### src/rtl/run_control_unit_if.sv
// run_control_unit_if -- request, breakpoint-programming and status bundle
// for run_control_unit. The master side is the host/debugger, the slave side is the controller.
interface run_control_unit_if #(
    parameter int NB_PC    = 32,
    parameter int NB_BKPT  = 4,
    parameter int NB_STEP  = 8,
    parameter int NB_CYCLE = 32,
    parameter int NB_STATE = 3
);
    localparam int NB_IDX = (NB_BKPT > 1) ? $clog2(NB_BKPT) : 1;

    logic                i_run_req;
    logic                i_step_req;
    logic [NB_STEP-1:0]  i_step_count;
    logic                i_halt_req;
    logic                i_clear;
    logic                i_hlt;
    logic [NB_PC-1:0]    i_pc;
    logic                i_bp_wr;
    logic [NB_IDX-1:0]   i_bp_idx;
    logic [NB_PC-1:0]    i_bp_addr;
    logic                i_bp_valid;

    logic                o_dp_enable;
    logic [NB_STATE-1:0] o_state;
    logic                o_busy;
    logic                o_done;
    logic                o_bp_hit;
    logic [NB_IDX-1:0]   o_bp_idx;
    logic [NB_CYCLE-1:0] o_cycle_count;
    logic [NB_STEP-1:0]  o_step_remaining;

    modport master (
        output i_run_req, i_step_req, i_step_count, i_halt_req, i_clear, i_hlt, i_pc,
               i_bp_wr, i_bp_idx, i_bp_addr, i_bp_valid,
        input  o_dp_enable, o_state, o_busy, o_done, o_bp_hit, o_bp_idx,
               o_cycle_count, o_step_remaining
    );

    modport slave (
        input  i_run_req, i_step_req, i_step_count, i_halt_req, i_clear, i_hlt, i_pc,
               i_bp_wr, i_bp_idx, i_bp_addr, i_bp_valid,
        output o_dp_enable, o_state, o_busy, o_done, o_bp_hit, o_bp_idx,
               o_cycle_count, o_step_remaining
    );
endinterface

### src/rtl/run_control_unit.sv
// run_control_unit -- run / step-burst / halt sequencer that gates the datapath
// through a clock enable (o_dp_enable), never through a derived clock.
// Breakpoint slots and comparators are built only when RUN_CTRL_BKPT_EN is defined;
// otherwise the bp inputs are ignored and BREAK is reachable only by host abort.
//
// state   | meaning
// IDLE    | stopped, accepts run/step requests
// RUN     | free-running, datapath enabled
// STEP    | burst of o_step_remaining enabled cycles
// HALTED  | halt instruction retired; only i_clear leaves
// BREAK   | stopped by breakpoint or host abort; run/step resumes
module run_control_unit #(
    parameter int NB_PC    = 32,
    parameter int NB_BKPT  = 4,
    parameter int NB_STEP  = 8,
    parameter int NB_CYCLE = 32,
    parameter int NB_STATE = 3
) (
    input  logic               i_clock,
    input  logic               i_reset,
    run_control_unit_if.slave  bus
);
    localparam int NB_IDX = (NB_BKPT > 1) ? $clog2(NB_BKPT) : 1;

    typedef enum logic [2:0] {
        ST_IDLE   = 3'd0,
        ST_RUN    = 3'd1,
        ST_STEP   = 3'd2,
        ST_HALTED = 3'd3,
        ST_BREAK  = 3'd4
    } state_t;

    state_t              r_state;
    logic                r_live;
    logic                r_first;
    logic                r_done;
    logic                r_bp_hit;
    logic [NB_IDX-1:0]   r_bp_idx;
    logic [NB_CYCLE-1:0] r_cycle;
    logic [NB_STEP-1:0]  r_rem;

    logic                w_busy;
    logic                w_match_any;
    logic [NB_IDX-1:0]   w_match_idx;
    logic                w_bp_stop;
    logic                w_enable;
    logic [NB_STEP-1:0]  w_step_load;

`ifdef RUN_CTRL_BKPT_EN
    logic [NB_PC-1:0]    r_bp_addr [NB_BKPT];
    logic [NB_BKPT-1:0]  r_bp_valid;

    // Slot programming; a written slot starts comparing on the following cycle.
    always_ff @(posedge i_clock or negedge i_reset) begin
        if (!i_reset) begin
            r_bp_valid <= '0;
            for (int k = 0; k < NB_BKPT; k++) r_bp_addr[k] <= '0;
        end else if (bus.i_bp_wr && (int'(bus.i_bp_idx) < NB_BKPT)) begin
            r_bp_valid[bus.i_bp_idx] <= bus.i_bp_valid;
            r_bp_addr[bus.i_bp_idx]  <= bus.i_bp_addr;
        end
    end

    // Compare every valid slot with the next-fetch PC; descending scan leaves the lowest hit.
    always_comb begin
        w_match_any = 1'b0;
        w_match_idx = '0;
        for (int k = NB_BKPT - 1; k >= 0; k--) begin
            if (r_bp_valid[k] && (r_bp_addr[k] == bus.i_pc)) begin
                w_match_any = 1'b1;
                w_match_idx = NB_IDX'(k);
            end
        end
    end
`else
    logic             w_unused_bp;
    logic [NB_PC-1:0] w_unused_pc;
    assign w_unused_pc = bus.i_pc ^ bus.i_bp_addr;
    assign w_unused_bp = ^{bus.i_bp_wr, bus.i_bp_idx, bus.i_bp_valid, w_unused_pc};
    assign w_match_any = 1'b0;
    assign w_match_idx = '0;
`endif

    assign w_busy      = (r_state == ST_RUN) || (r_state == ST_STEP);
    // The first enabled cycle after entry skips matching so a resume moves off the break PC.
    assign w_bp_stop   = w_busy && !r_first && w_match_any;
    assign w_enable    = w_busy && !w_bp_stop && !bus.i_halt_req;
    assign w_step_load = (bus.i_step_count == '0) ? NB_STEP'(1) : bus.i_step_count;

    assign bus.o_dp_enable      = w_enable;
    assign bus.o_state          = NB_STATE'(r_state);
    assign bus.o_busy           = w_busy;
    assign bus.o_done           = r_done;
    assign bus.o_bp_hit         = r_bp_hit;
    assign bus.o_bp_idx         = r_bp_idx;
    assign bus.o_cycle_count    = r_cycle;
    assign bus.o_step_remaining = r_rem;

    // Sequencer: state transitions by priority, stop reporting, burst remainder and cycle count.
    always_ff @(posedge i_clock or negedge i_reset) begin
        if (!i_reset) begin
            r_state  <= ST_IDLE;
            r_live   <= 1'b0;
            r_first  <= 1'b0;
            r_done   <= 1'b0;
            r_bp_hit <= 1'b0;
            r_bp_idx <= '0;
            r_cycle  <= '0;
            r_rem    <= '0;
        end else begin
            r_live <= 1'b1;
            r_done <= 1'b0;
            if (w_enable) begin
                r_first <= 1'b0;
                if (r_cycle != {NB_CYCLE{1'b1}}) r_cycle <= r_cycle + NB_CYCLE'(1);
                if (r_state == ST_STEP) r_rem <= r_rem - NB_STEP'(1);
            end
            // r_live is low only on the release edge, where no request is taken.
            if (r_live) begin
                if (bus.i_clear) begin
                    r_state  <= ST_IDLE;
                    r_rem    <= '0;
                    r_bp_hit <= 1'b0;
                    r_cycle  <= '0;
                end else begin
                    case (r_state)
                        ST_IDLE, ST_BREAK: begin
                            if (bus.i_run_req || bus.i_step_req) begin
                                r_first <= 1'b1;
                                if (r_state == ST_IDLE) r_cycle <= '0;
                                if (bus.i_run_req) begin
                                    r_state <= ST_RUN;
                                end else begin
                                    r_state <= ST_STEP;
                                    r_rem   <= w_step_load;
                                end
                            end
                        end
                        ST_RUN, ST_STEP: begin
                            if (bus.i_hlt) begin
                                r_state  <= ST_HALTED;
                                r_done   <= 1'b1;
                                r_bp_hit <= 1'b0;
                            end else if (w_bp_stop) begin
                                r_state  <= ST_BREAK;
                                r_done   <= 1'b1;
                                r_bp_hit <= 1'b1;
                                r_bp_idx <= w_match_idx;
                            end else if (bus.i_halt_req) begin
                                r_state  <= ST_BREAK;
                                r_done   <= 1'b1;
                                r_bp_hit <= 1'b0;
                            end else if ((r_state == ST_STEP) && w_enable && (r_rem == NB_STEP'(1))) begin
                                r_state <= ST_IDLE;
                                r_done  <= 1'b1;
                            end
                        end
                        default: ;
                    endcase
                end
            end
        end
    end
endmodule

### src/flat_wrapper.sv
// flat-port wrapper written by rule: the top's interface ports become plain ports
module run_control_unit_flat 
#(
    parameter int NB_PC    = 32,
    parameter int NB_BKPT  = 4,
    parameter int NB_STEP  = 8,
    parameter int NB_CYCLE = 32,
    parameter int NB_STATE = 3
)
  (i_clock, i_reset, bus_i_run_req, bus_i_step_req, bus_i_step_count, bus_i_halt_req, bus_i_clear, bus_i_hlt, bus_i_pc, bus_i_bp_wr, bus_i_bp_idx, bus_i_bp_addr, bus_i_bp_valid, bus_o_dp_enable, bus_o_state, bus_o_busy, bus_o_done, bus_o_bp_hit, bus_o_bp_idx, bus_o_cycle_count, bus_o_step_remaining);
  run_control_unit_if #(.NB_PC(NB_PC), .NB_BKPT(NB_BKPT), .NB_STEP(NB_STEP), .NB_CYCLE(NB_CYCLE), .NB_STATE(NB_STATE)) bus_i ();
  input  logic i_clock;
  input  logic i_reset;
  input wire logic [$bits(bus_i.i_run_req)-1:0] bus_i_run_req;
  input wire logic [$bits(bus_i.i_step_req)-1:0] bus_i_step_req;
  input wire logic [$bits(bus_i.i_step_count)-1:0] bus_i_step_count;
  input wire logic [$bits(bus_i.i_halt_req)-1:0] bus_i_halt_req;
  input wire logic [$bits(bus_i.i_clear)-1:0] bus_i_clear;
  input wire logic [$bits(bus_i.i_hlt)-1:0] bus_i_hlt;
  input wire logic [$bits(bus_i.i_pc)-1:0] bus_i_pc;
  input wire logic [$bits(bus_i.i_bp_wr)-1:0] bus_i_bp_wr;
  input wire logic [$bits(bus_i.i_bp_idx)-1:0] bus_i_bp_idx;
  input wire logic [$bits(bus_i.i_bp_addr)-1:0] bus_i_bp_addr;
  input wire logic [$bits(bus_i.i_bp_valid)-1:0] bus_i_bp_valid;
  output wire logic [$bits(bus_i.o_dp_enable)-1:0] bus_o_dp_enable;
  output wire logic [$bits(bus_i.o_state)-1:0] bus_o_state;
  output wire logic [$bits(bus_i.o_busy)-1:0] bus_o_busy;
  output wire logic [$bits(bus_i.o_done)-1:0] bus_o_done;
  output wire logic [$bits(bus_i.o_bp_hit)-1:0] bus_o_bp_hit;
  output wire logic [$bits(bus_i.o_bp_idx)-1:0] bus_o_bp_idx;
  output wire logic [$bits(bus_i.o_cycle_count)-1:0] bus_o_cycle_count;
  output wire logic [$bits(bus_i.o_step_remaining)-1:0] bus_o_step_remaining;
  assign bus_i.i_run_req = bus_i_run_req;
  assign bus_i.i_step_req = bus_i_step_req;
  assign bus_i.i_step_count = bus_i_step_count;
  assign bus_i.i_halt_req = bus_i_halt_req;
  assign bus_i.i_clear = bus_i_clear;
  assign bus_i.i_hlt = bus_i_hlt;
  assign bus_i.i_pc = bus_i_pc;
  assign bus_i.i_bp_wr = bus_i_bp_wr;
  assign bus_i.i_bp_idx = bus_i_bp_idx;
  assign bus_i.i_bp_addr = bus_i_bp_addr;
  assign bus_i.i_bp_valid = bus_i_bp_valid;
  assign bus_o_dp_enable = bus_i.o_dp_enable;
  assign bus_o_state = bus_i.o_state;
  assign bus_o_busy = bus_i.o_busy;
  assign bus_o_done = bus_i.o_done;
  assign bus_o_bp_hit = bus_i.o_bp_hit;
  assign bus_o_bp_idx = bus_i.o_bp_idx;
  assign bus_o_cycle_count = bus_i.o_cycle_count;
  assign bus_o_step_remaining = bus_i.o_step_remaining;
  run_control_unit #(.NB_PC(NB_PC), .NB_BKPT(NB_BKPT), .NB_STEP(NB_STEP), .NB_CYCLE(NB_CYCLE), .NB_STATE(NB_STATE)) u_core (.i_clock(i_clock), .i_reset(i_reset), .bus(bus_i));
endmodule
### config.mk
export PLATFORM = ihp-sg13g2
export DESIGN_NAME = run_control_unit_flat
export DESIGN_NICKNAME = d
export VERILOG_FILES = /design/src/rtl/run_control_unit_if.sv /design/src/rtl/run_control_unit.sv /design/src/flat_wrapper.sv
export SDC_FILE = /design/constraint.sdc
export NUM_CORES = 1
export LEC_CHECK = 0
export ABC_AREA = 1
export BUFFER_PORTS_ARGS = -buffer_cell sg13g2_buf_2
export CORE_MARGIN = 20
export CORE_UTILIZATION = 30
export CTS_BUF_LIST = sg13g2_buf_16
export CTS_CLUSTER_SIZE = 5
export DETAILED_ROUTE_END_ITERATION = 16
export GPL_ROUTABILITY_DRIVEN = 0
export PLACE_DENSITY_LB_ADDON = 0.12
export SKIP_CTS_REPAIR_TIMING = 1
export SKIP_LAST_GASP = 1
export SYNTH_ARGS = -nofsm -noshare
export SYNTH_HDL_FRONTEND = slang
export SYNTH_SLANG_ARGS = --single-unit
export TNS_END_PERCENT = 5
### constraint.sdc
create_clock -name i_clock -period 2.2 [get_ports i_clock]
set_input_delay 0.33 -clock i_clock [delete_from_list [all_inputs] [get_ports i_clock]]
set_output_delay 0.33 -clock i_clock [all_outputs]
set_load 0.1 [all_outputs]
Word level (Yosys, flattened, before mapping)
Index checks and enable logic that the tools add are counted.
Widths: inputs -> output; s select.
{"block": "classes", "n_eq_ne": 7, "add_sub_neg": 2, "reduce_logical": 15, "muxes": 32}
{"operator": "$mux 32", "n": 7}
{"operator": "$mux 8", "n": 8}
{"operator": "$add 32x1->32 const B", "n": 1}
{"operator": "$ne 32x32->1 const B", "n": 1}
{"operator": "$mux 3", "n": 5}
{"operator": "$mux 1", "n": 10}
{"operator": "$eq 8x1->1 const B", "n": 1}
{"operator": "$logic_not 8->1", "n": 1}
{"operator": "$sub 8x1->8 const B", "n": 1}
{"operator": "$pmux 3 s2", "n": 1}
{"operator": "$reduce_bool 3->1", "n": 2}
{"operator": "$ne 5x4->1 const B", "n": 1}
{"operator": "$reduce_and 4->1", "n": 1}
{"operator": "$reduce_or 2->1", "n": 2}
{"operator": "$eq 3x1->1 const B", "n": 1}
{"operator": "$eq 3x2->1 const B", "n": 1}
{"operator": "$eq 3x3->1 const B", "n": 1}
{"operator": "$logic_and 1x1->1", "n": 3}
{"operator": "$logic_not 3->1", "n": 1}
{"operator": "$ne 3x2->1 const B", "n": 1}
{"operator": "$reduce_and 3->1", "n": 1}
{"operator": "$logic_or 1x1->1", "n": 2}
{"operator": "$mux 2", "n": 1}
{"operator": "$reduce_bool 2->1", "n": 1}
{"operator": "$logic_not 1->1", "n": 1}
{"block": "totals", "out_inout_bits": 49, "inputBits": 83, "wordCells": 62, "ff_bits": 46}

Logic depth before layout (Yosys ltp)
Gate-level depths: netlist (run 1).
{"block": "depth", "depth_word": 11, "depth_mapped": 13, "ltp_nobuf": 13}

Worst setup path before layout (run 1)
OpenSTA, ideal clock, no wires.
{"block": "synth_timing", "path_kind": "register to register", "start": "register u_core.r_state[1] (netlist: u_core.bus.o_state[1])", "end": "register u_core.r_cycle[28] (netlist: u_core.bus.o_cycle_count[28])", "path_stages_with_launch": 10, "setup_ns": 0.126, "synth_period_minus_slack_ns": 2.299, "arrival_time_ns": 2.173, "n_path_buf": 0, "required_ns": 2.074, "slack_ns": -0.099, "path_cell_list": "dfrbpq_1 inv_4 nand2_2 nand2_1 nor2_1 inv_1 nor4_1 nand2_1 xor2_1 a21oi_1"}
{"block": "synth_between", "elab_chain_cells": 9, "word_cells_on_any_way": 13, "classes_between": "eq/ne (3); mux (6); reduce/logical (4)"}
{"element": "start, declared", "line": "run_control_unit.sv:33", "text": "state_t r_state;"}
{"element": "start signal, assigned", "line": "run_control_unit.sv:102", "text": "r_state <= ST_IDLE;"}
{"element": "start signal, assigned", "line": "run_control_unit.sv:121", "text": "r_state <= ST_IDLE;"}
{"element": "start signal, assigned", "line": "run_control_unit.sv:132", "text": "r_state <= ST_RUN;"}
{"element": "$eq 3x1->1 or $eq 3x2->1 (tied branches)", "line": "run_control_unit.sv:84", "text": "assign w_busy = (r_state == ST_RUN) || (r_state == ST_STEP);"}
{"element": "$logic_or 1x1->1 (*)", "line": "run_control_unit.sv:84"}
{"element": "$logic_and 1x1->1 (*)", "line": "run_control_unit.sv:87", "text": "assign w_enable = w_busy && !w_bp_stop && !bus.i_halt_req;"}
{"element": "named net bus_o_dp_enable", "line": "flat_wrapper.sv:25", "text": "output wire logic [$bits(bus_i.o_dp_enable)-1:0] bus_o_dp_enable;"}
{"element": "$mux 32 (*)", "line": "run_control_unit.sv:113", "text": "if (w_enable) begin"}
{"element": "$mux 32", "line": "run_control_unit.sv:130", "text": "if (r_state == ST_IDLE) r_cycle <= '0;"}
{"element": "$mux 32", "line": "run_control_unit.sv:128", "text": "if (bus.i_run_req || bus.i_step_req) begin"}
{"element": "$mux 32", "line": "run_control_unit.sv:126", "text": "case (r_state)"}
{"element": "$mux 32", "line": "run_control_unit.sv:120", "text": "if (bus.i_clear) begin"}
{"element": "$mux 32 (*)", "line": "run_control_unit.sv:119", "text": "if (r_live) begin"}
{"element": "end signal, assigned", "line": "run_control_unit.sv:115", "text": "if (r_cycle != {NB_CYCLE{1'b1}}) r_cycle <= r_cycle + NB_CYCLE'(1);"}
{"element": "end, declared", "line": "run_control_unit.sv:39", "text": "logic [NB_CYCLE-1:0] r_cycle;"}
The timed path passes the listed nets; every way through them passes the cells marked *.
A chain may end at the register's enable or synchronous reset.

Worst setup path after layout (run 1)
{"block": "layout_timing", "start": "register u_core.r_state[1] (netlist: u_core.bus.o_state[1])", "end": "register u_core.r_cycle[30] (netlist: u_core.bus.o_cycle_count[30])"}
{"block": "layout_between", "elab_chain_cells": 9, "word_cells_on_any_way": 13, "classes_between": "eq/ne (3); mux (6); reduce/logical (4)"}
{"element": "$eq 3x1->1 or $eq 3x2->1 (tied branches)", "line": "run_control_unit.sv:84"}
{"element": "$logic_or 1x1->1", "line": "run_control_unit.sv:84"}
{"element": "$logic_and 1x1->1", "line": "run_control_unit.sv:87"}
{"element": "$mux 32", "line": "run_control_unit.sv:113"}
{"element": "$mux 32", "line": "run_control_unit.sv:130"}
{"element": "$mux 32", "line": "run_control_unit.sv:128"}
{"element": "$mux 32", "line": "run_control_unit.sv:126"}
{"element": "$mux 32", "line": "run_control_unit.sv:120"}
{"element": "$mux 32 (*)", "line": "run_control_unit.sv:119"}
Every way passes the cells marked *; elsewhere a longest branch is shown, timed or not.

==> results.json, run 1 <==
{
  "yosysSeqAreaShare_pct": 48.6,
  "slew_headroom_pct": 83.5,
  "end_kind": "flop",
  "power_w": 0.00303,
  "syn-cell-area_um2": 4540,
  "final_common_cell": "buf_2",
  "grtUsageTotal_pct": 5.06,
  "slowest_delay_ps": 250,
  "grt_pass1_vias": 2408,
  "cts.sinks": 45,
  "fin_util_pct": 38.9,
  "crit_path_top_delay_cell": "dfrbpq_1",
  "rsz0062_at_grt": "no",
  "core_um2": 14300,
  "drtPass1Iterations": 4,
  "io_pins": 132,
  "syn_avg_cell_area_um2": 14.6,
  "nNetsFinal": 474,
  "final-max-slew-violation-count": 0,
  "grt_max_degree": 9,
  "wl_per_cell_um": 24.3,
  "tightest_slew_ps": 414,
  "clk_pin_slew_ps": 20,
  "hold_viol": 0,
  "ys.flop_type": "dfrbpq_1",
  "nFillCells": 944,
  "clk_latency_ps": 160,
  "grt-ovfl-total": 0,
  "drv_fanout": 0,
  "nWellTaps": 0,
  "fin_setup_tns_ps": 0,
  "stdcell_count": 392,
  "yosysWarnings": 1,
  "cpMostUsedCell": "nand4_1",
  "required_ps": 2230,
  "skew_ps": 3.75,
  "fp-row-count": 31,
  "synthDistinctLibCells": 28,
  "die_y_um": 163,
  "cts_tree": "built",
  "cts_buffers": 9,
  "finalWirelength_mm": 9.52,
  "setup_viol": 0,
  "fin_crit_sh_pct": 84.9,
  "setup_slack_ps": 332,
  "antenna_found_initial": 0,
  "hold_path_class": "reg -> reg",
  "dpl.hpwl_mm": 7.80,
  "drive_gt1_share_pct": 20.4,
  "vias": 2231,
  "ir_drop_uv": 5540,
  "dr.first_iter.drc_count": 79,
  "start_util_pct": 31.6,
  "numPortBuffers": 60,
  "crit_chain": "inv_4, nand2_2, nand4_1, nor3_2, nand4_1, inv_1, nand2_1, nor3_1, nand4_1, xor2_1, a21oi_1",
  "drc": 0,
  "num_antenna_cells": 0,
  "drv_cap": 0,
  "htreeDepth": 3,
  "ys_ff_latch": 45,
  "die_area_um2": 26600,
  "critPathArrivalTime_ps": 1900,
  "crit_fanout": 4,
  "p_leak_nw": 569,
  "preCtsSetupSlack_ps": 194,
  "layout.cells.most_common_list": "buf_2, inv_1, dfrbpq_1",
  "drtAntennaViolNets": 0,
  "cp-start-kind": "flop",
  "crit_type": "reg -> reg",
  "max_freq_ghz": 0.535,
  "clockBufferDepth": 2,
  "grt_pass1_wl_mm": 15.0,
  "dp.cells": 380,
  "status": "finished, final reports clean",
  "fin_crit_ps": 1870,
  "dieWidth_um": 163,
  "drt-vias-per-instance": 5.69,
  "syn_inst": 311,
  "area.growth.synth_to_final_pct": 22.9,
  "root_buffer": "buf_16",
  "p_per_area_nw_per_um2": 544
}
-- path summary, 6_finish.rpt --
kind	from	end	slack, ps	cells past startpoint
max	u_core.bus.o_state[1]	u_core.bus.o_cycle_count[30]	330	11
min	u_core.bus.o_cycle_count[31]	u_core.bus.o_cycle_count[31]	310	2
max reg2reg	u_core.bus.o_state[1]	u_core.bus.o_cycle_count[30]	330	11
min reg2reg	u_core.bus.o_cycle_count[31]	u_core.bus.o_cycle_count[31]	310	2
max in group asynchronous	i_reset	u_core.bus.o_step_remaining[2]	1270	3
min in group asynchronous	i_reset	u_core.bus.o_cycle_count[24]	410	1
-- metrics by stage --
stage | cell area, µm² | hold WS, ps
after floorplan | 4550 | 282
final | 5570 | 308
after CTS | 5570 | 316
after detailed placement | 5150 | 306
after global routing | 5570 | 327
after global placement | 5150 | 303
-- area by class of cell --
cell class | count | area (µm²) | area share [%]
clock inverter | 3 | 16.3 | 0.293
sequential | 45 | 2200 | 39.6
timing repair buffer | 76 | 660 | 11.8
clock buffer | 9 | 408 | 7.32
tie | 4 | 29.0 | 0.521
multi-input combinational | 201 | 1950 | 35.1
inverter | 54 | 301 | 5.40
-- synth_stat cells, types with 2 or more instances --
library cell	number	share of area [%]
a221oi_1	3	0.96
nand2b_1	5	1.0
inv_1	52	6.2
nor3_2	3	1.1
dfrbpq_1	45	49
xnor2_1	16	5.1
nor4_1	5	1.2
nor2b_2	2	0.56
nand2_2	2	0.48
nand2_1	33	5.3
nand3_1	13	2.6
nor2b_1	5	1.0
nand4_1	11	2.6
buf_1	9	1.4
xor2_1	5	1.6
o21ai_1	17	3.4
nor3_1	19	3.8
nor2_1	20	3.2
a21oi_1	36	7.2
a21o_1	2	0.56
-- power breakdown --
group	internal, W	total, W	switching [W]
clock network	0.000598	0.000857	0.000259
registers	0.00126	0.00132	0.0000660
logic	0.000185	0.000853	0.000668
-- routing by layer --
metal	up-vias	wire length, µm	GRT usage, %
Metal4	0	59	0
Metal1	1221	-	-
Metal2	993	4870	11.7
Metal5	-	0	0
Metal3	17	4590	8.81
-- state kept, by name, indices dropped and copies added (netlist names) --
register,cells
u_core.bus.o_cycle_count,32
u_core.r_live,1
u_core.bus.o_step_remaining,8
u_core.bus.o_state,3
u_core.bus.o_done,1
-- critical path: cells and delay by family, from the launching register on --
| kind | cells | cell delay (ps) |
|---|---|---|
| xor gates and xnor gates | 1 | 150 |
| DFF | 1 | 250 |
| buffers and inverters | 2 | 110 |
| and+or+nand+nor | 7 | 1170 |
| AOI/OAI and AO/OA | 1 | 80 |
-- kinds of logic after synthesis --
logic type / count (synthesis) / share of synthesized area (%)
xor+xnor: 21 / 6.72
other cells: 2 / 0.320
buf+inv: 63 / 8.08
mux: 1 / 0.400
compound gates: 59 / 12.4
flops: 45 / 48.6
simple gates: 120 / 23.4
(Power assumes the default switching activity.)
==> run 2: changes to the inputs <==
==> constraint.sdc (replaced) <==
create_clock -name i_clock -period 1.95 [get_ports i_clock]
set_input_delay 0.2925 -clock i_clock [delete_from_list [all_inputs] [get_ports i_clock]]
set_output_delay 0.2925 -clock i_clock [all_outputs]
set_load 0.1 [all_outputs]
==> run 2 against run 1 <==
Net effect:
- combinational power rose by 15%
- clock-buffer cell count is the same
- critical path depth grew 3
- die area is the same
- wire length up 2.5%
- first-iteration DRC count down 15%
==> results.json, run 2 (synthesized netlist as in run 1, its figures left out) <==
{
  "hold_viol": 0,
  "drive_gt1_share_pct": 20.3,
  "min-delay-start": "bus_i_clear",
  "design_area_um2": 5660,
  "nFillCells": 945,
  "max_freq_ghz": 0.569,
  "dp.cells": 390,
  "antenna_found_initial": 0,
  "drt-vias-per-instance": 5.53,
  "fin_util_pct": 39.5,
  "hold_path_class": "in -> reg",
  "drc": 0,
  "end_kind": "flop",
  "crit_type": "reg -> reg",
  "clk_latency_ps": 160,
  "required_ps": 2000,
  "holdPathEnd": "u_core.bus.o_done",
  "fin_crit_sh_pct": 90.2,
  "grt_pass1_vias": 2380,
  "r2r_end": "u_core.bus.o_cycle_count[29]",
  "p_leak_nw": 564,
  "clockBufferDepth": 2,
  "r2r_start": "u_core.bus.o_state[1]",
  "drv_fanout": 0,
  "p_per_area_nw_per_um2": 607,
  "regToRegSetupSlack_ps": 190,
  "layout.cells.most_common_list": "buf_2, inv_1, dfrbpq_1",
  "io_pins": 132,
  "dr.first_iter.drc_count": 67,
  "multi_input_area_um2": 1960,
  "start_util_pct": 31.6,
  "drv_cap": 0,
  "numPortBuffers": 60,
  "tightest_slew_ps": 301,
  "final-max-slew-violation-count": 0,
  "grtUsageTotal_pct": 5.13,
  "fp-row-count": 31,
  "root_buffer": "buf_16",
  "fin_crit_ps": 1760,
  "nNetsFinal": 485,
  "dieWidth_um": 163,
  "num_antenna_cells": 0,
  "fin_setup_tns_ps": 0,
  "nWellTaps": 0,
  "stdcell_count": 403,
  "largest_reg_flops": 32,
  "grt_pass1_wl_mm": 15.2,
  "slew_headroom_pct": 88.0,
  "placed_area_um2": 5220,
  "cts.sinks": 45,
  "cts_buffers": 9,
  "setup_viol": 0,
  "cp-start-kind": "flop",
  "drtPass1Iterations": 4,
  "cts_tree": "built",
  "drtAntennaViolNets": 0,
  "critPathArrivalTime_ps": 1810,
  "finalWirelength_mm": 9.76,
  "skew_ps": 2.48,
  "final_common_cell": "buf_2",
  "die_area_um2": 26600,
  "dpl.hpwl_mm": 8.04,
  "regArea_um2": 2200,
  "core_um2": 14300,
  "clk_pin_slew_ps": 20,
  "wl_per_cell_um": 24.2,
  "ir_drop_uv": 12100,
  "area.growth.synth_to_final_pct": 24.8,
  "status": "finished, final reports clean",
  "die_y_um": 163,
  "grt-ovfl-total": 0,
  "grt_max_degree": 9,
  "whs_path_depth": 2,
  "vias": 2229,
  "crit_fanout": 5,
  "htreeDepth": 3,
  "worstRegToRegCells": 14
}
-- run 2: cell count changes in the layout (fill, tap and decap cells not counted) --
cell	previous run	this run
nor3_1	19	18
buf_1	16	26
buf_2	60	61
nor3_2	3	4
-- run 2: where the power goes --
group	switching, W	internal [W]
clock network	0.000296	0.000675
registers	0.0000668	0.00142
logic	0.000767	0.000214
-- run 2: worst max path at each step --
| stage | startpoint | end | slack [ps] | depth (start not counted) |
|---|---|---|---|---|
| global placement | bus_i_halt_req | u_core.bus.o_cycle_count[29] | 40 | 13 |
| finish | u_core.bus.o_state[1] | u_core.bus.o_cycle_count[29] | 190 | 14 |
| detailed placement | bus_i_halt_req | u_core.bus.o_cycle_count[29] | 40 | 13 |
| floorplan | u_core.bus.o_state[1] | u_core.bus.o_cycle_count[29] | -140 | 13 |
| CTS | u_core.bus.o_state[1] | u_core.bus.o_cycle_count[29] | 110 | 13 |
| global route | u_core.bus.o_state[1] | u_core.bus.o_cycle_count[29] | -4 | 14 |
-- run 2: per-stage QoR --
step | worst slack (ps) | hold WS [ps] | total power [W]
6_report | 191 | 295 | 0.00344
5_1_grt | -3.88 | 286 | 0.00358
4_1_cts | 110 | 282 | 0.00347
3_5_place_dp | 40.5 | 309 | 0.00249
3_3_place_gp | 39.1 | 304 | 0.00249
2_1_floorplan | -138 | 282 | 0.00225
-- run 2: routing by layer --
| metal | global-route usage [%] | wire [µm] |
|---|---|---|
| Metal5 | 0 | 0 |
| Metal4 | 0 | 28 |
| Metal3 | 9.19 | 4690 |
| Metal2 | 11.6 | 5040 |
-- run 2: worst max-delay path: stages (launching register included) --
cell and delay, ps:
dfrbpq_1 240, inv_4 40, nand2_2 50, nand4_1 200
nor3_2 120, nand4_1 110, buf_2 110, nor3_2 120
nand3_1 160, nor3_2 190, nand3_1 110, nand2_1 60
nand2_2 50, nor2b_2 50, nor2b_2 30
-- run 2: layout make-up --
class / instances / area share, %
Sequential cell: 45 / 38.9
Multi-Input combinational cell: 201 / 34.6
Timing Repair Buffer: 87 / 13.1
Clock buffer: 9 / 7.21
Inverter: 54 / 5.32
Tie cell: 4 / 0.513
Clock inverter: 3 / 0.288
==> run 3: changes to the inputs <==
--- a/config.mk
+++ b/config.mk
@@ -5,7 +5,6 @@
 export SDC_FILE = /design/constraint.sdc
 export NUM_CORES = 1
 export LEC_CHECK = 0
-export ABC_AREA = 1
 export BUFFER_PORTS_ARGS = -buffer_cell sg13g2_buf_2
 export CORE_MARGIN = 20
 export CORE_UTILIZATION = 30
==> run 3 against run 2 <==
Net effect:
- flip-flop and latch count is the same
- non-clock buffer count down 4
- via count up 1.5%
- synthesized cell count shrank 8.7%
- sequential share of layout area down 0.57 points
- register-to-register slack improved by 150 ps
- combinational power is essentially flat
- clock power fell by 1%
- core utilization fell by 1.6 points
- clock-buffer cell count stayed put
- worst setup slack better by 150 ps
- synthesized area increased by 4.7%
- critical endpoint is now u_core.bus.o_cycle_count[26]
- largest power group unchanged
==> results.json, run 3 <==
{
  "num_antenna_cells": 0,
  "io_pins": 132,
  "die_area_um2": 27500,
  "clk_pin_slew_ps": 20,
  "wl_per_cell_um": 27.8,
  "grt_max_degree": 9,
  "layout.cells.most_common_list": "buf_2, dfrbpq_1, nor2_1",
  "slowest_delay_ps": 390,
  "syn_avg_cell_area_um2": 16.7,
  "fin_crit_sh_pct": 82.7,
  "r2r_end": "u_core.bus.o_cycle_count[26]",
  "regArea_um2": 2200,
  "yosysWarnings": 1,
  "ys_top_cells_by_count": "dfrbpq_1, nor2_1, nor3_1, a21oi_1, buf_1",
  "whs_path_depth": 2,
  "yosysSeqAreaShare_pct": 46.4,
  "area.growth.synth_to_final_pct": 21.0,
  "ir_drop_uv": 6670,
  "ys.flop_type": "dfrbpq_1",
  "synth.top_cells.by_area": "dfrbpq_1, nor3_1, nor2_1",
  "nNetsFinal": 446,
  "core_um2": 15200,
  "grt_pass1_vias": 2422,
  "hold_viol": 0,
  "critPathArrivalTime_ps": 1630,
  "multi_input_area_um2": 2320,
  "syn-cell-area_um2": 4750,
  "drt-vias-per-instance": 6.22,
  "drtPass1Iterations": 4,
  "numPortBuffers": 60,
  "skew_ps": 1.06,
  "largest_reg_flops": 32,
  "cts_tree": "built",
  "crit_type": "reg -> reg",
  "setup_slack_ps": 337,
  "fin_crit_ps": 1610,
  "synth_top_cell_area_share_pct": 46.4,
  "crit_fanout": 8,
  "worstRegToRegCells": 5,
  "drive_gt1_share_pct": 23.1,
  "final_common_cell": "buf_2",
  "p_per_area_nw_per_um2": 603,
  "ys_ff_latch": 45,
  "design_area_um2": 5750,
  "finalWirelength_mm": 10.1,
  "grtUsageTotal_pct": 5.09,
  "holdPathEnd": "u_core.bus.o_cycle_count[23]",
  "start_util_pct": 31.3,
  "synthDistinctLibCells": 31,
  "drc": 0,
  "tightest_slew_ps": 425,
  "nFillCells": 964,
  "die_y_um": 166,
  "clk_latency_ps": 160,
  "dpl.hpwl_mm": 7.95,
  "status": "finished, final reports clean",
  "p_leak_nw": 616,
  "cts_buffers": 9,
  "vias": 2263,
  "dp.cells": 352,
  "root_buffer": "buf_16",
  "final-max-slew-violation-count": 0,
  "hold_path_class": "reg -> reg",
  "required_ps": 1970,
  "htreeDepth": 3,
  "drtAntennaViolNets": 0,
  "dr.first_iter.drc_count": 93,
  "slew_headroom_pct": 83.0,
  "grt_pass1_wl_mm": 16.1,
  "min-delay-start": "u_core.bus.o_cycle_count[23]",
  "setup_viol": 0,
  "end_kind": "flop",
  "regToRegSetupSlack_ps": 340,
  "antenna_found_initial": 0,
  "yosysTopAreaCell": "dfrbpq_1",
  "placed_area_um2": 5320,
  "nWellTaps": 0,
  "r2r_start": "u_core.bus.o_cycle_count[12]",
  "grt-ovfl-total": 0,
  "max_freq_ghz": 0.620,
  "fp-row-count": 32,
  "crit_path_top_delay_cell": "nor4_2",
  "drv_cap": 0,
  "stdcell_count": 364,
  "cp-start-kind": "flop",
  "rsz0062_at_grt": "no",
  "crit_chain": "and4_1, nand4_1, nor4_2, nand3_1, a221oi_1",
  "yosys.cell_count.top_type": "dfrbpq_1",
  "cts.sinks": 45,
  "drv_fanout": 0,
  "dieWidth_um": 166,
  "clockBufferDepth": 2,
  "syn_inst": 284,
  "preCtsSetupSlack_ps": 380,
  "fin_setup_tns_ps": 0
}
-- run 3: cells by family after synthesis --
group / share of synthesized area [%]
other cells: 0.306
compound gates: 10.7
flops: 46.4
xor+xnor: 6.73
simple gates: 29.2
buf+inv: 4.39
mux: 2.29
-- run 3: power breakdown --
| part | internal (W) | switching (W) |
|---|---|---|
| Combinational | 0.000266 | 0.000744 |
| Clock | 0.000674 | 0.000283 |
| Sequential | 0.00141 | 0.0000864 |
-- run 3: area by class of cell --
class / count / share of cell area, %
Timing Repair Buffer: 83 / 12.4
Multi-Input combinational cell: 210 / 40.4
Tie cell: 4 / 0.505
Sequential cell: 45 / 38.4
Clock inverter: 3 / 0.284
Inverter: 10 / 0.947
Clock buffer: 9 / 7.10
-- run 3: how the worst max path moves through the flow --
| stage | start | endpoint | depth (start not counted) |
|---|---|---|---|
| floorplan | u_core.bus.o_state[1] | u_core.bus.o_cycle_count[1] | 6 |
| global placement | u_core.bus.o_cycle_count[24] | u_core.bus.o_cycle_count[26] | 5 |
| detailed placement | u_core.bus.o_cycle_count[12] | u_core.bus.o_cycle_count[26] | 5 |
| CTS | u_core.bus.o_cycle_count[12] | u_core.bus.o_cycle_count[26] | 5 |
| global route | u_core.bus.o_cycle_count[24] | u_core.bus.o_cycle_count[26] | 5 |
| finish | u_core.bus.o_cycle_count[12] | u_core.bus.o_cycle_count[26] | 5 |
-- run 3: per-layer routing --
metal	track usage (%)	part of all wire (%)	vias up	routed length, µm
Metal5	0	0	-	0
Metal4	0	0.38	0	38
Metal3	8.69	47	18	4750
Metal2	12.0	53	1026	5350
Metal1	-	-	1219	-
-- run 3: worst max-delay path, delay by kind of cell (launching register included) --
family          cells  cell delay (ps)
compound gates      1              130
flops               1              250
simple gates        4             1090
-- run 3: stage by stage --
step,power [W],util (%),hold WS (ps)
2_1_floorplan,0.00232,-,390
3_3_place_gp,0.00253,35.1,304
3_5_place_dp,0.00253,35.1,298
4_1_cts,0.00351,37.9,305
5_1_grt,0.00361,37.9,321
6_report,0.00346,37.9,306
